==> src/rtl/mem_arbiter.sv <==
// mem_arbiter: shares the single block-interface main memory between icache and dcache.
// Build macro MEM_ARB_RR_EN selects round-robin tie-break; undefined gives fixed dcache priority.
module mem_arbiter #(
    parameter int ADDR_W = 6,
    parameter int DATA_W = 128
) (
    input  logic              clock,
    input  logic              reset,

    input  logic              i_read,
    input  logic [ADDR_W-1:0] i_address,
    output logic [DATA_W-1:0] i_readdata,
    output logic              i_busywait,

    input  logic              d_read,
    input  logic              d_write,
    input  logic [ADDR_W-1:0] d_address,
    input  logic [DATA_W-1:0] d_writedata,
    output logic [DATA_W-1:0] d_readdata,
    output logic              d_busywait,

    output logic              mem_read,
    output logic              mem_write,
    output logic [ADDR_W-1:0] mem_address,
    output logic [DATA_W-1:0] mem_writedata,
    input  logic [DATA_W-1:0] mem_readdata,
    input  logic              mem_busywait
);

    typedef enum logic [1:0] {
        IDLE    = 2'd0,
        GRANT_I = 2'd1,
        GRANT_D = 2'd2,
        DONE    = 2'd3
    } state_t;

    typedef enum logic {
        OWN_I = 1'b0,
        OWN_D = 1'b1
    } owner_t;

    state_t            state;
    state_t            state_nx;
    owner_t            owner;
    logic [ADDR_W-1:0] addr_q;
    logic              write_q;
    logic [DATA_W-1:0] wdata_q;
    logic [DATA_W-1:0] i_rdata_q;
    logic [DATA_W-1:0] d_rdata_q;

    logic i_req;
    logic d_req;
    logic grant;
    logic grant_d;
    logic in_grant;
    logic complete;

    assign i_req = i_read;
    assign d_req = d_read | d_write;

`ifdef MEM_ARB_RR_EN
    owner_t last_grant;
`endif

    // Decide which port wins if a grant happens this cycle.
    always_comb begin
        // NOTE: every always_comb output gets a default first so no path can infer a latch.
        grant_d = 1'b0;
        if (d_req && !i_req) begin
            grant_d = 1'b1;
        end else if (d_req && i_req) begin
`ifdef MEM_ARB_RR_EN
            grant_d = (last_grant == OWN_I);
`else
            grant_d = 1'b1;
`endif
        end
    end

    assign grant    = (state == IDLE) && (i_req || d_req);
    assign in_grant = (state == GRANT_I) || (state == GRANT_D);
    // Entry edge never completes: completion is only checked once already in a GRANT state.
    assign complete = in_grant && !mem_busywait;

    always_comb begin
        state_nx = state;
        case (state)
            IDLE: begin
                if (i_req || d_req) begin
                    state_nx = grant_d ? GRANT_D : GRANT_I;
                end
            end
            GRANT_I, GRANT_D: begin
                if (!mem_busywait) begin
                    state_nx = DONE;
                end
            end
            DONE:    state_nx = IDLE;
            default: state_nx = IDLE;
        endcase
    end

    always_ff @(posedge clock) begin
        // NOTE: sequential state uses non-blocking assignments so every register samples pre-edge values.
        if (reset) begin
            state   <= IDLE;
            owner   <= OWN_I;
            addr_q  <= '0;
            write_q <= 1'b0;
            wdata_q <= '0;
            // NOTE: returned-block registers are reset too, so an abandoned transfer leaves no stale data.
            i_rdata_q <= '0;
            d_rdata_q <= '0;
        end else begin
            state <= state_nx;
            if (grant) begin
                owner   <= grant_d ? OWN_D : OWN_I;
                addr_q  <= grant_d ? d_address : i_address;
                // A simultaneous d_read/d_write is treated as a writeback.
                write_q <= grant_d && d_write;
                wdata_q <= (grant_d && d_write) ? d_writedata : '0;
            end
            if (complete && !write_q) begin
                if (owner == OWN_D) begin
                    d_rdata_q <= mem_readdata;
                end else begin
                    i_rdata_q <= mem_readdata;
                end
            end
        end
    end

`ifdef MEM_ARB_RR_EN
    always_ff @(posedge clock) begin
        if (reset) begin
            last_grant <= OWN_D;
        end else if (grant) begin
            last_grant <= grant_d ? OWN_D : OWN_I;
        end
    end
`endif

    // Memory side sees only latched request state, and nothing outside GRANT.
    assign mem_read      = in_grant && !write_q;
    assign mem_write     = in_grant && write_q;
    assign mem_address   = in_grant ? addr_q  : '0;
    assign mem_writedata = in_grant ? wdata_q : '0;

    assign i_readdata = i_rdata_q;
    assign d_readdata = d_rdata_q;

    assign i_busywait = i_req && !((state == DONE) && (owner == OWN_I));
    assign d_busywait = d_req && !((state == DONE) && (owner == OWN_D));

    illegal_dcache_rw: assert property (@(posedge clock) disable iff (reset) !(d_read && d_write))
        else $error("mem_arbiter: d_read and d_write asserted together; writeback takes precedence");

endmodule

==> config.mk <==
export PLATFORM = ihp-sg13g2
export DESIGN_NAME = mem_arbiter
export DESIGN_NICKNAME = d
export VERILOG_FILES = /design/src/rtl/mem_arbiter.sv
export SDC_FILE = /design/constraint.sdc
export NUM_CORES = 1
export LEC_CHECK = 0
export BUFFER_PORTS_ARGS = -buffer_cell sg13g2_buf_4
export CAP_MARGIN = 25
export CORE_MARGIN = 17
export CORE_UTILIZATION = 51
export DETAILED_ROUTE_END_ITERATION = 7
export PLACE_DENSITY = 0.89
export SLEW_MARGIN = 20
export SYNTH_ARGS = -nofsm -noshare
export SYNTH_HDL_FRONTEND = slang
export SYNTH_SLANG_ARGS = --single-unit
==> constraint.sdc <==
create_clock -name clock -period 1.5 [get_ports clock]
set_input_delay 0 -clock clock [delete_from_list [all_inputs] [get_ports clock]]
set_output_delay 0 -clock clock [all_outputs]
set_load 0.1 [all_outputs]
==> results of run 1 <==
## power breakdown
part | switching [mW] | internal, mW | total [mW]
logic | 3.72 | 1.97 | 5.69
registers | 0.302 | 15.0 | 15.3
clock network | 3.57 | 5.93 | 9.50
## path summary, 6_finish.rpt
kind                                    from              end  slack, ps  cells past startpoint
worst max-delay path                state[0]  d_readdata[118]        -50                      8
worst min-delay path            i_address[0]        addr_q[0]         60                      4
worst min register to register     addr_q[3]        addr_q[3]        300                      2
worst max register to register      state[0]  d_readdata[118]        -50                      8
## cell type report
type / count / area [sq um]
Sequential cell: 394 / 19300
Clock buffer: 66 / 2798
Tie cell: 394 / 2859
Inverter: 4 / 21.77
Multi-Input combinational cell: 1210 / 10160
Fill cell: 1502 / 8511
Timing Repair Buffer: 1197 / 17090
## cell families (layout without fill, tap and decap cells)
| group | count (synthesis) | after routing | synth area share, % |
|---|---|---|---|
| AOI/OAI and AO/OA | 391 | 391 | 12.10 |
| xor gates and xnor gates | 1 | 1 | 0.04643 |
| other | 1 | 394 | 0.02322 |
| buffers and inverters | 156 | 1267 | 5.926 |
| and+or+nand+nor | 812 | 812 | 19.82 |
| muxes | 6 | 6 | 0.3482 |
| DFF | 394 | 394 | 61.74 |
## metal layers
metal / wire [um] / GRT usage (%) / share of wire, % / vias to the layer above
Metal4: 23690 / 4.579 / 17 / 110
Metal5: 957 / 0.09440 / 0.69 / -
Metal3: 50600 / 26.07 / 37 / 2500
Metal2: 63280 / 53.27 / 46 / 10790
Metal1: - / - / - / 8745
## worst reg2reg max path, stage delays in order (launching register included)
cell and delay, ps:
dfrbpq_2 220, xor2_1 180, buf_1 140, and3_2 190, buf_8 110, buf_8 90
buf_2 150, nand2_1 160, a21oi_1 150
## registers in the layout, summed over array words and instances, names as in the netlist
signal	count
write_q	1
wdata_q	128
i_readdata	128
owner	1
d_readdata	128
addr_q	6
state	2
## timing repair
| item | 4_1_cts | 5_1_grt |
|---|---|---|
| setup endpoints to repair | 112 | 140 |
| setup buffers | 1 | 2 |
| pin swaps | 1 | 2 |
| hold endpoints to repair | 392 | 0 |
| hold buffers | 269 | 0 |
| gates resized for setup | 60 | 77 |
## per-stage QoR
stage	total power, mW	hold slack [ps]
final	30.46	57.57
after CTS	29.36	5.873
after detailed placement	19.85	176.0
after global placement	19.74	172.8
after global routing	30.87	28.04
after floorplan	18.25	105.8
## cell usage in the layout, fill, tap and decap left out
cell type      instances
a21oi_2                2
dfrbpq_1             393
nor2b_1                7
or3_1                  1
and2_2                21
a21oi_1              256
xor2_1                 1
or2_1                  3
inv_1                  4
buf_1                167
mux2_1                 6
nand2_1              514
dfrbpq_2               1
nand3_1                2
tiehi                394
buf_16                57
nor2_1               136
and3_2                 1
buf_4                625
buf_2                 55
dlygate4sd3_1        269
nor2_2                 1
nor3_1                 7
buf_8                 90
and2_1               118
o21ai_1                3
nand2_2                1
a22oi_1              129
a221oi_1               1
==> flow_summary.json, run 1 <==
{
  "worstPathRequired_ps": 1690,
  "clk_pin_slew_ps": 30,
  "hold_violations": 0,
  "drc_errors": 0,
  "die_h_um": 281.6,
  "grt_max_degree": 9,
  "drv_fanout": 0,
  "cts_buffers": 59,
  "cp_top_family": "buffers and inverters",
  "violations": "negative setup slack",
  "grtUsageTotal_pct": 20.11,
  "crit_chain": "xor2_1, buf_1, and3_2, buf_8, buf_8, buf_2, nand2_1, a21oi_1",
  "max_freq_mhz": 643.9,
  "cts_tree": "done",
  "rows": 65,
  "fin_crit_sh_pct": 103.5,
  "h-tree-depth": 3,
  "wl_um": 138500,
  "outcome": "complete, but fails checks",
  "drive_above_1_share_pct": 26.16,
  "dp_hpwl_um": 73470,
  "critical_path.startpoint_type": "register",
  "worst_pin_slew_ps": 239.1,
  "max-cap-violations": 0,
  "io_buffer_count": 667,
  "placed_cells": 2927,
  "antenna_found_initial": 0,
  "postSynthAreaPerCell_sq_um": 17.75,
  "setup_viol": 5,
  "grt_pass1_wl_um": 179100,
  "viasPerCell": 6.781,
  "syn2layout_area_growth_pct": 67.04,
  "drt_pass1_iterations": 5,
  "die_area_sq_mm": 0.07930,
  "yosysWarnings": 1,
  "yosys-top-cells-count": "nand2_1 (515), dfrbpq_1 (394), a21oi_1 (258)",
  "core_area_sq_mm": 0.06074,
  "netlist_area_sq_mm": 0.03127,
  "final_antenna_net_count": 0,
  "irDropWorstVdd_mv": 13.33,
  "dp_slack_ps": 113.8,
  "min_path_type": "in2reg",
  "vias": 22140,
  "ys.flop_type": "dfrbpq_1",
  "fin_tns_setup_ps": -107.2,
  "n_tap_cell": 0,
  "min_period_ps": 1553,
  "powerDensity_mw_per_mm2": 583.3,
  "gp_congestion": 0.6116,
  "final_area_sq_mm": 0.05223,
  "die_w_um": 281.6,
  "maxSlewHeadroom_pct": 90.46,
  "synthCells": 1761,
  "routedWlPerCell_um": 42.43,
  "ys_types": 23,
  "crit_arrival_ps": 1740,
  "synth_top_area_share_pct": 61.74,
  "synth-seq-cells": 394,
  "crit_type": "reg2reg",
  "synthTopCellsByArea": "dfrbpq_1 (62%), nand2_1 (12%), a21oi_1 (7.5%), a22oi_1 (4.5%), and2_1 (4.0%)",
  "insertion_delay_ps": 350,
  "slew_violations": 0,
  "ioPinCount": 668,
  "power_leakage_nw": 1193,
  "critPathMaxStageDelay_ps": 220,
  "antenna_cells": 0,
  "clock_sinks": 394,
  "initial_core_util_pct": 51.48,
  "grt_pass1_vias": 20050,
  "synth_top_area_cell": "dfrbpq_1",
  "grt_overflow": 0,
  "finalNonFillerCells": 3265,
  "cts_buffer_depth": 3,
  "placed_cell_area_sq_mm": 0.04426,
  "drtIter0Drc": 2930,
  "worstPathMaxFanout": 8,
  "crit_top_cell": "buf_8",
  "crit_path_end_kind": "register",
  "fin_ws_ps": -52.97,
  "utilization_pct": 85.99,
  "critical_path_buf_inv_count": 4,
  "slowest_stage": "dfrbpq_2",
  "cts_root_buffer": "buf_8",
  "fin_nets": 3534,
  "yosysMostFrequentCell": "nand2_1",
  "yosysSeqAreaShare_pct": 61.74,
  "finalClockSkew_ps": 12.24
}
Power figures use the tool's default switching activity.
==> run 2: changes to the inputs <==
--- a/config.mk
+++ b/config.mk
@@ -7,7 +7,7 @@
 export LEC_CHECK = 0
 export BUFFER_PORTS_ARGS = -buffer_cell sg13g2_buf_4
 export CAP_MARGIN = 25
-export CORE_MARGIN = 17
+export CORE_MARGIN = 25
 export CORE_UTILIZATION = 51
 export DETAILED_ROUTE_END_ITERATION = 7
 export PLACE_DENSITY = 0.89
==> run 2 against run 1 <==
  * The run still ends with negative setup slack unresolved
  * Wire length grew 2.7%
  * Cell area down 1.2%
  * First-iteration DRC count decreased by 2.2%
  * Total power shrank 0.37%
  * Combinational power down 2%
  * Sequential power about the same
==> flow_summary.json, run 2 (synthesized netlist as in run 1, its figures left out) <==
{
  "grtUsageTotal_pct": 18.99,
  "fin_ws_ps": -1.376,
  "drv_fanout": 0,
  "hold_violations": 0,
  "final_antenna_net_count": 0,
  "worstPathRequired_ps": 1690,
  "mostFrequentLayoutCell": "buf_4",
  "metal4_length_um": 23780,
  "crit_top_cell": "buf_8",
  "min_from": "i_address[4]",
  "cts_buffer_depth": 3,
  "grt_pass1_wl_um": 185400,
  "die_w_um": 297.6,
  "finalClockSkew_ps": 21.83,
  "maxSlewHeadroom_pct": 90.94,
  "n_tap_cell": 0,
  "clk_pin_slew_ps": 30,
  "vias": 21760,
  "worstSetupStartpoint": "state[1]",
  "rows": 65,
  "p_switching_mw": 7.591,
  "cp_top_family": "buffers and inverters",
  "viasPerCell": 6.676,
  "wl_um": 142200,
  "p_int_mw": 22.76,
  "drt_pass1_iterations": 5,
  "insertion_delay_ps": 350,
  "routedWlPerCell_um": 43.64,
  "drive_above_1_share_pct": 24.98,
  "io_buffer_count": 667,
  "worstPathMaxFanout": 8,
  "cts_buffers": 59,
  "die_area_sq_mm": 0.08857,
  "outcome": "complete, but fails checks",
  "critical_path.startpoint_type": "register",
  "antenna_found_initial": 0,
  "initial_core_util_pct": 51.58,
  "h-tree-depth": 3,
  "dp_hpwl_um": 80470,
  "min_period_ps": 1501,
  "max-cap-violations": 0,
  "cts_tree": "done",
  "drc_errors": 0,
  "power.total_mw": 30.35,
  "powerDensity_mw_per_mm2": 588.4,
  "core_area_sq_mm": 0.06062,
  "clock_power_share_pct": 31.3,
  "setup_viol": 1,
  "ioPinCount": 668,
  "critPathMaxStageDelay_ps": 200,
  "dp_slack_ps": 89.96,
  "syn2layout_area_growth_pct": 64.98,
  "pwr-share-comb_pct": 18.4,
  "slowest_stage": "dfrbpq_1",
  "grt_overflow": 0,
  "slew_violations": 0,
  "die_h_um": 297.6,
  "crit_arrival_ps": 1690,
  "fin_nets": 3528,
  "fin_tns_setup_ps": -1.376,
  "utilization_pct": 85.09,
  "drtIter0Drc": 2865,
  "grt_pass1_vias": 20060,
  "worst_pin_slew_ps": 227.2,
  "max_freq_mhz": 666.1,
  "antenna_cells": 0,
  "cts_root_buffer": "buf_8",
  "swShare_pct": 25.01,
  "crit_type": "reg2reg",
  "min_path_type": "in2reg",
  "crit_path_end_kind": "register",
  "r2r-start": "state[1]",
  "violations": "negative setup slack",
  "clock_sinks": 394,
  "irDropWorstVdd_mv": 36.25,
  "power_leakage_nw": 1182,
  "mostFrequentLayoutCells": "buf_4 (667), nand2_1 (515), tiehi (394), dfrbpq_1 (393), dlygate4sd3_1 (268)",
  "metal3_length_um": 50630,
  "critical_path_buf_inv_count": 4,
  "crit_chain": "xor2_1, buf_2, and3_1, buf_8, buf_8, buf_1, nand2_1, a21oi_1",
  "gp_congestion": 0.6264,
  "metal2_length_um": 67190,
  "grt_max_degree": 9,
  "pwr-share-seq_pct": 50.3,
  "fin_crit_sh_pct": 100.1
}
run 2: changes by cell type in the layout (fill, tap and decap cells not counted), sizes merged:
cell,change
buf,-5
dlygate4sd3,-1
run 2: per-layer routing:
| layer | GRT usage (%) | vias to the layer above | part of all wire (%) |
|---|---|---|---|
| Metal1 | - | 8739 | - |
| Metal2 | 50.21 | 10670 | 47 |
| Metal3 | 24.15 | 2265 | 36 |
| Metal4 | 4.970 | 80 | 17 |
| Metal5 | 0 | - | 0.44 |
run 2: layout make-up:
cell class                 count  area, sq um
multi-input combinational   1210        10120
timing repair buffer        1191        16490
clock buffer                  66         2798
tie                          394         2859
sequential                   394        19300
inverter                       4        21.77
fill                        1637         9036
run 2: what timing repair did:
action | CTS | global route
resized for setup | 17 | 38
hold endpoints to repair | 391 | 1
hold buffers | 266 | 2
pin swaps | 1 | 1
endpoints found under the setup margin | 115 | 174
setup buffers | 1 | 2
run 2: worst reg2reg max path, delay by kind of cell, from the launching register on:
family	cells	stage delay (ps)
AO/OA/AOI/OAI	1	140
buffers and inverters	4	550
AND/OR/NAND/NOR	2	300
XOR/XNOR	1	170
flip-flops	1	200
run 2: worst paths after layout:
check | cells past startpoint | slack (ps) | to
worst max-delay path | 8 | -1 | d_readdata[46]
worst max register to register | 8 | -1 | d_readdata[46]
worst min-delay path | 4 | 20 | addr_q[4]
worst min register to register | 2 | 300 | i_readdata[84]
run 2: metrics by stage:
stage	std cells	hold WS (ps)	instance area [sq um]
after floorplan	2154	105.8	34120
after global placement	2922	173.0	44160
after detailed placement	2922	176.5	44160
after CTS	3255	6.681	51410
after global routing	3259	-6.358	51580
final	3259	17.64	51580
run 2: power by group through the flow:
stage	clock network (mW)	logic, mW	registers [mW]
floorplan	0	1.91	16.3
global placement	0	4.43	15.3
detailed placement	0	4.53	15.3
CTS	9.07	5.07	15.2
global route	9.76	5.75	15.3
finish	9.50	5.57	15.3
==> run 3: changes to the inputs <==
==> constraint.sdc (replaced) <==
create_clock -name clock -period 1.6 [get_ports clock]
set_input_delay 0 -clock clock [delete_from_list [all_inputs] [get_ports clock]]
set_output_delay 0 -clock clock [all_outputs]
set_load 0.1 [all_outputs]
==> run 3 against run 2 <==
  * The run now ends clean
  * Die area did not move
  * Non-clock buffer count shrank 5
  * Combinational power down 7.0%
  * Clock skew down 3.0 ps
  * Clock power shrank 6.7%
  * Fmax shrank 6.1%
  * First-iteration DRC count up 3.9%
  * Cell area is 0.12% higher
  * Largest power group unchanged
==> flow_summary.json, run 3 (synthesized netlist as in run 1, its figures left out) <==
{
  "hold_depth": 5,
  "die_h_um": 297.6,
  "ioPinCount": 668,
  "placed_cells": 2908,
  "powerDensity_mw_per_mm2": 548.8,
  "grt_pass1_vias": 19850,
  "cts_buffer_depth": 3,
  "worst_pin_slew_ps": 257.3,
  "h-tree-depth": 3,
  "rr_worst_depth": 8,
  "crit_arrival_ps": 1800,
  "grt_max_degree": 9,
  "viasPerCell": 6.678,
  "cts_buffers": 59,
  "syn2layout_area_growth_pct": 65.18,
  "max-cap-violations": 0,
  "fin_crit_sh_pct": 99.91,
  "worstPathMaxFanout": 8,
  "clock_sinks": 394,
  "rows": 65,
  "min_period_ps": 1599,
  "fin_nets": 3523,
  "max_freq_mhz": 625.5,
  "routedWlPerCell_um": 42.63,
  "worstPathRequired_ps": 1800,
  "grt_pass1_wl_um": 182000,
  "mostFrequentLayoutCells": "buf_4 (640), nand2_1 (515), tiehi (394), dfrbpq_1 (392), dlygate4sd3_1 (271)",
  "die_area_sq_mm": 0.08857,
  "drc_errors": 0,
  "slew_violations": 0,
  "rsz0062_at_grt": "true",
  "vias": 21730,
  "power_leakage_nw": 1184,
  "initial_core_util_pct": 51.58,
  "wl_um": 138700,
  "antenna_found_initial": 0,
  "cts_tree": "done",
  "n_tap_cell": 0,
  "maxSlewHeadroom_pct": 89.74,
  "antenna_cells": 0,
  "drt_pass1_iterations": 5,
  "clk_pin_slew_ps": 30,
  "grtUsageTotal_pct": 18.60,
  "die_w_um": 297.6,
  "insertion_delay_ps": 350,
  "fin_tns_setup_ps": 0,
  "critical_path.startpoint_type": "register",
  "hold_violations": 0,
  "r2r_slack_ps": 1,
  "mostFrequentLayoutCell": "buf_4",
  "grt_overflow": 0,
  "core_area_sq_mm": 0.06062,
  "metal3_length_um": 50510,
  "drive_above_1_share_pct": 24.80,
  "io_buffer_count": 667,
  "finalNonFillerCells": 3254,
  "finalClockSkew_ps": 18.82,
  "drtIter0Drc": 2977,
  "dp_hpwl_um": 80380,
  "crit_path_end_kind": "register",
  "gp_congestion": 0.6307,
  "cts_root_buffer": "buf_8",
  "drv_fanout": 0,
  "min_path_type": "in2reg",
  "setup_viol": 0,
  "irDropWorstVdd_mv": 14.35,
  "final_antenna_net_count": 0,
  "crit_type": "reg2reg",
  "metal4_length_um": 22800,
  "outcome": "finished, final reports clean",
  "metal2_length_um": 64820
}
[run 3: cell types whose count changed in the layout (fill, tap and decap cells not counted), sizes merged]
cell / previous run / this run
dlygate4sd3: 268 / 271
buf: 989 / 981
[run 3: worst paths after layout]
check | startpoint | to
worst max register to register | state[1] | wdata_q[58]
worst min register to register | i_readdata[95] | i_readdata[95]
worst max-delay path | state[1] | wdata_q[58]
worst min-delay path | d_write | write_q
[run 3: area by class of cell]
type                            instances  area (sq um)
Timing Repair Buffer                 1186         16550
Inverter                                4         21.77
Multi-Input combinational cell       1210         10110
Clock buffer                           66          2798
Fill cell                            1619          8974
Tie cell                              394          2859
Sequential cell                       394         19310
[run 3: repair_timing]
action,CTS,global route
endpoints found under the setup margin,93,135
pin swaps,1,1
setup buffers,1,8
endpoints found under the hold margin,393,0
hold buffers,271,0
resized for setup,14,68
[run 3: stage by stage]
step | instance area (sq um) | hold WS (ps) | utilization (%) | worst slack [ps] | power (mW)
4_1_cts | 51180 | 147.3 | 84.43 | 2.381 | 27.47
2_1_floorplan | 34120 | 105.8 | - | 471.8 | 17.11
6_report | 51650 | 151.2 | 85.20 | 1.384 | 28.34
5_1_grt | 51650 | 145.1 | 85.20 | -77.75 | 28.79
3_3_place_gp | 43880 | 172.5 | 72.38 | 247.2 | 18.45
3_5_place_dp | 43900 | 175.2 | 72.42 | 153.3 | 18.56
[run 3: metal layers]
metal	vias up	track usage, %	share of wire, %
Metal2	10670	48.89	47
Metal3	2244	23.88	36
Metal1	8732	-	-
Metal4	85	4.801	16
Metal5	-	0.04247	0.42
[run 3: power breakdown]
group	switching [mW]	total, mW	internal [mW]
logic	3.45	5.18	1.73
clock network	3.30	8.86	5.55
registers	0.270	14.3	14.0
[run 3: critical path: stages (launching register included)]
cell and delay [ps]:
dfrbpq_2 200, buf_2 110, nor2_2 130, and2_2 230
buf_2 170, buf_2 110, buf_1 220, a22oi_1 180
nor2_1 120
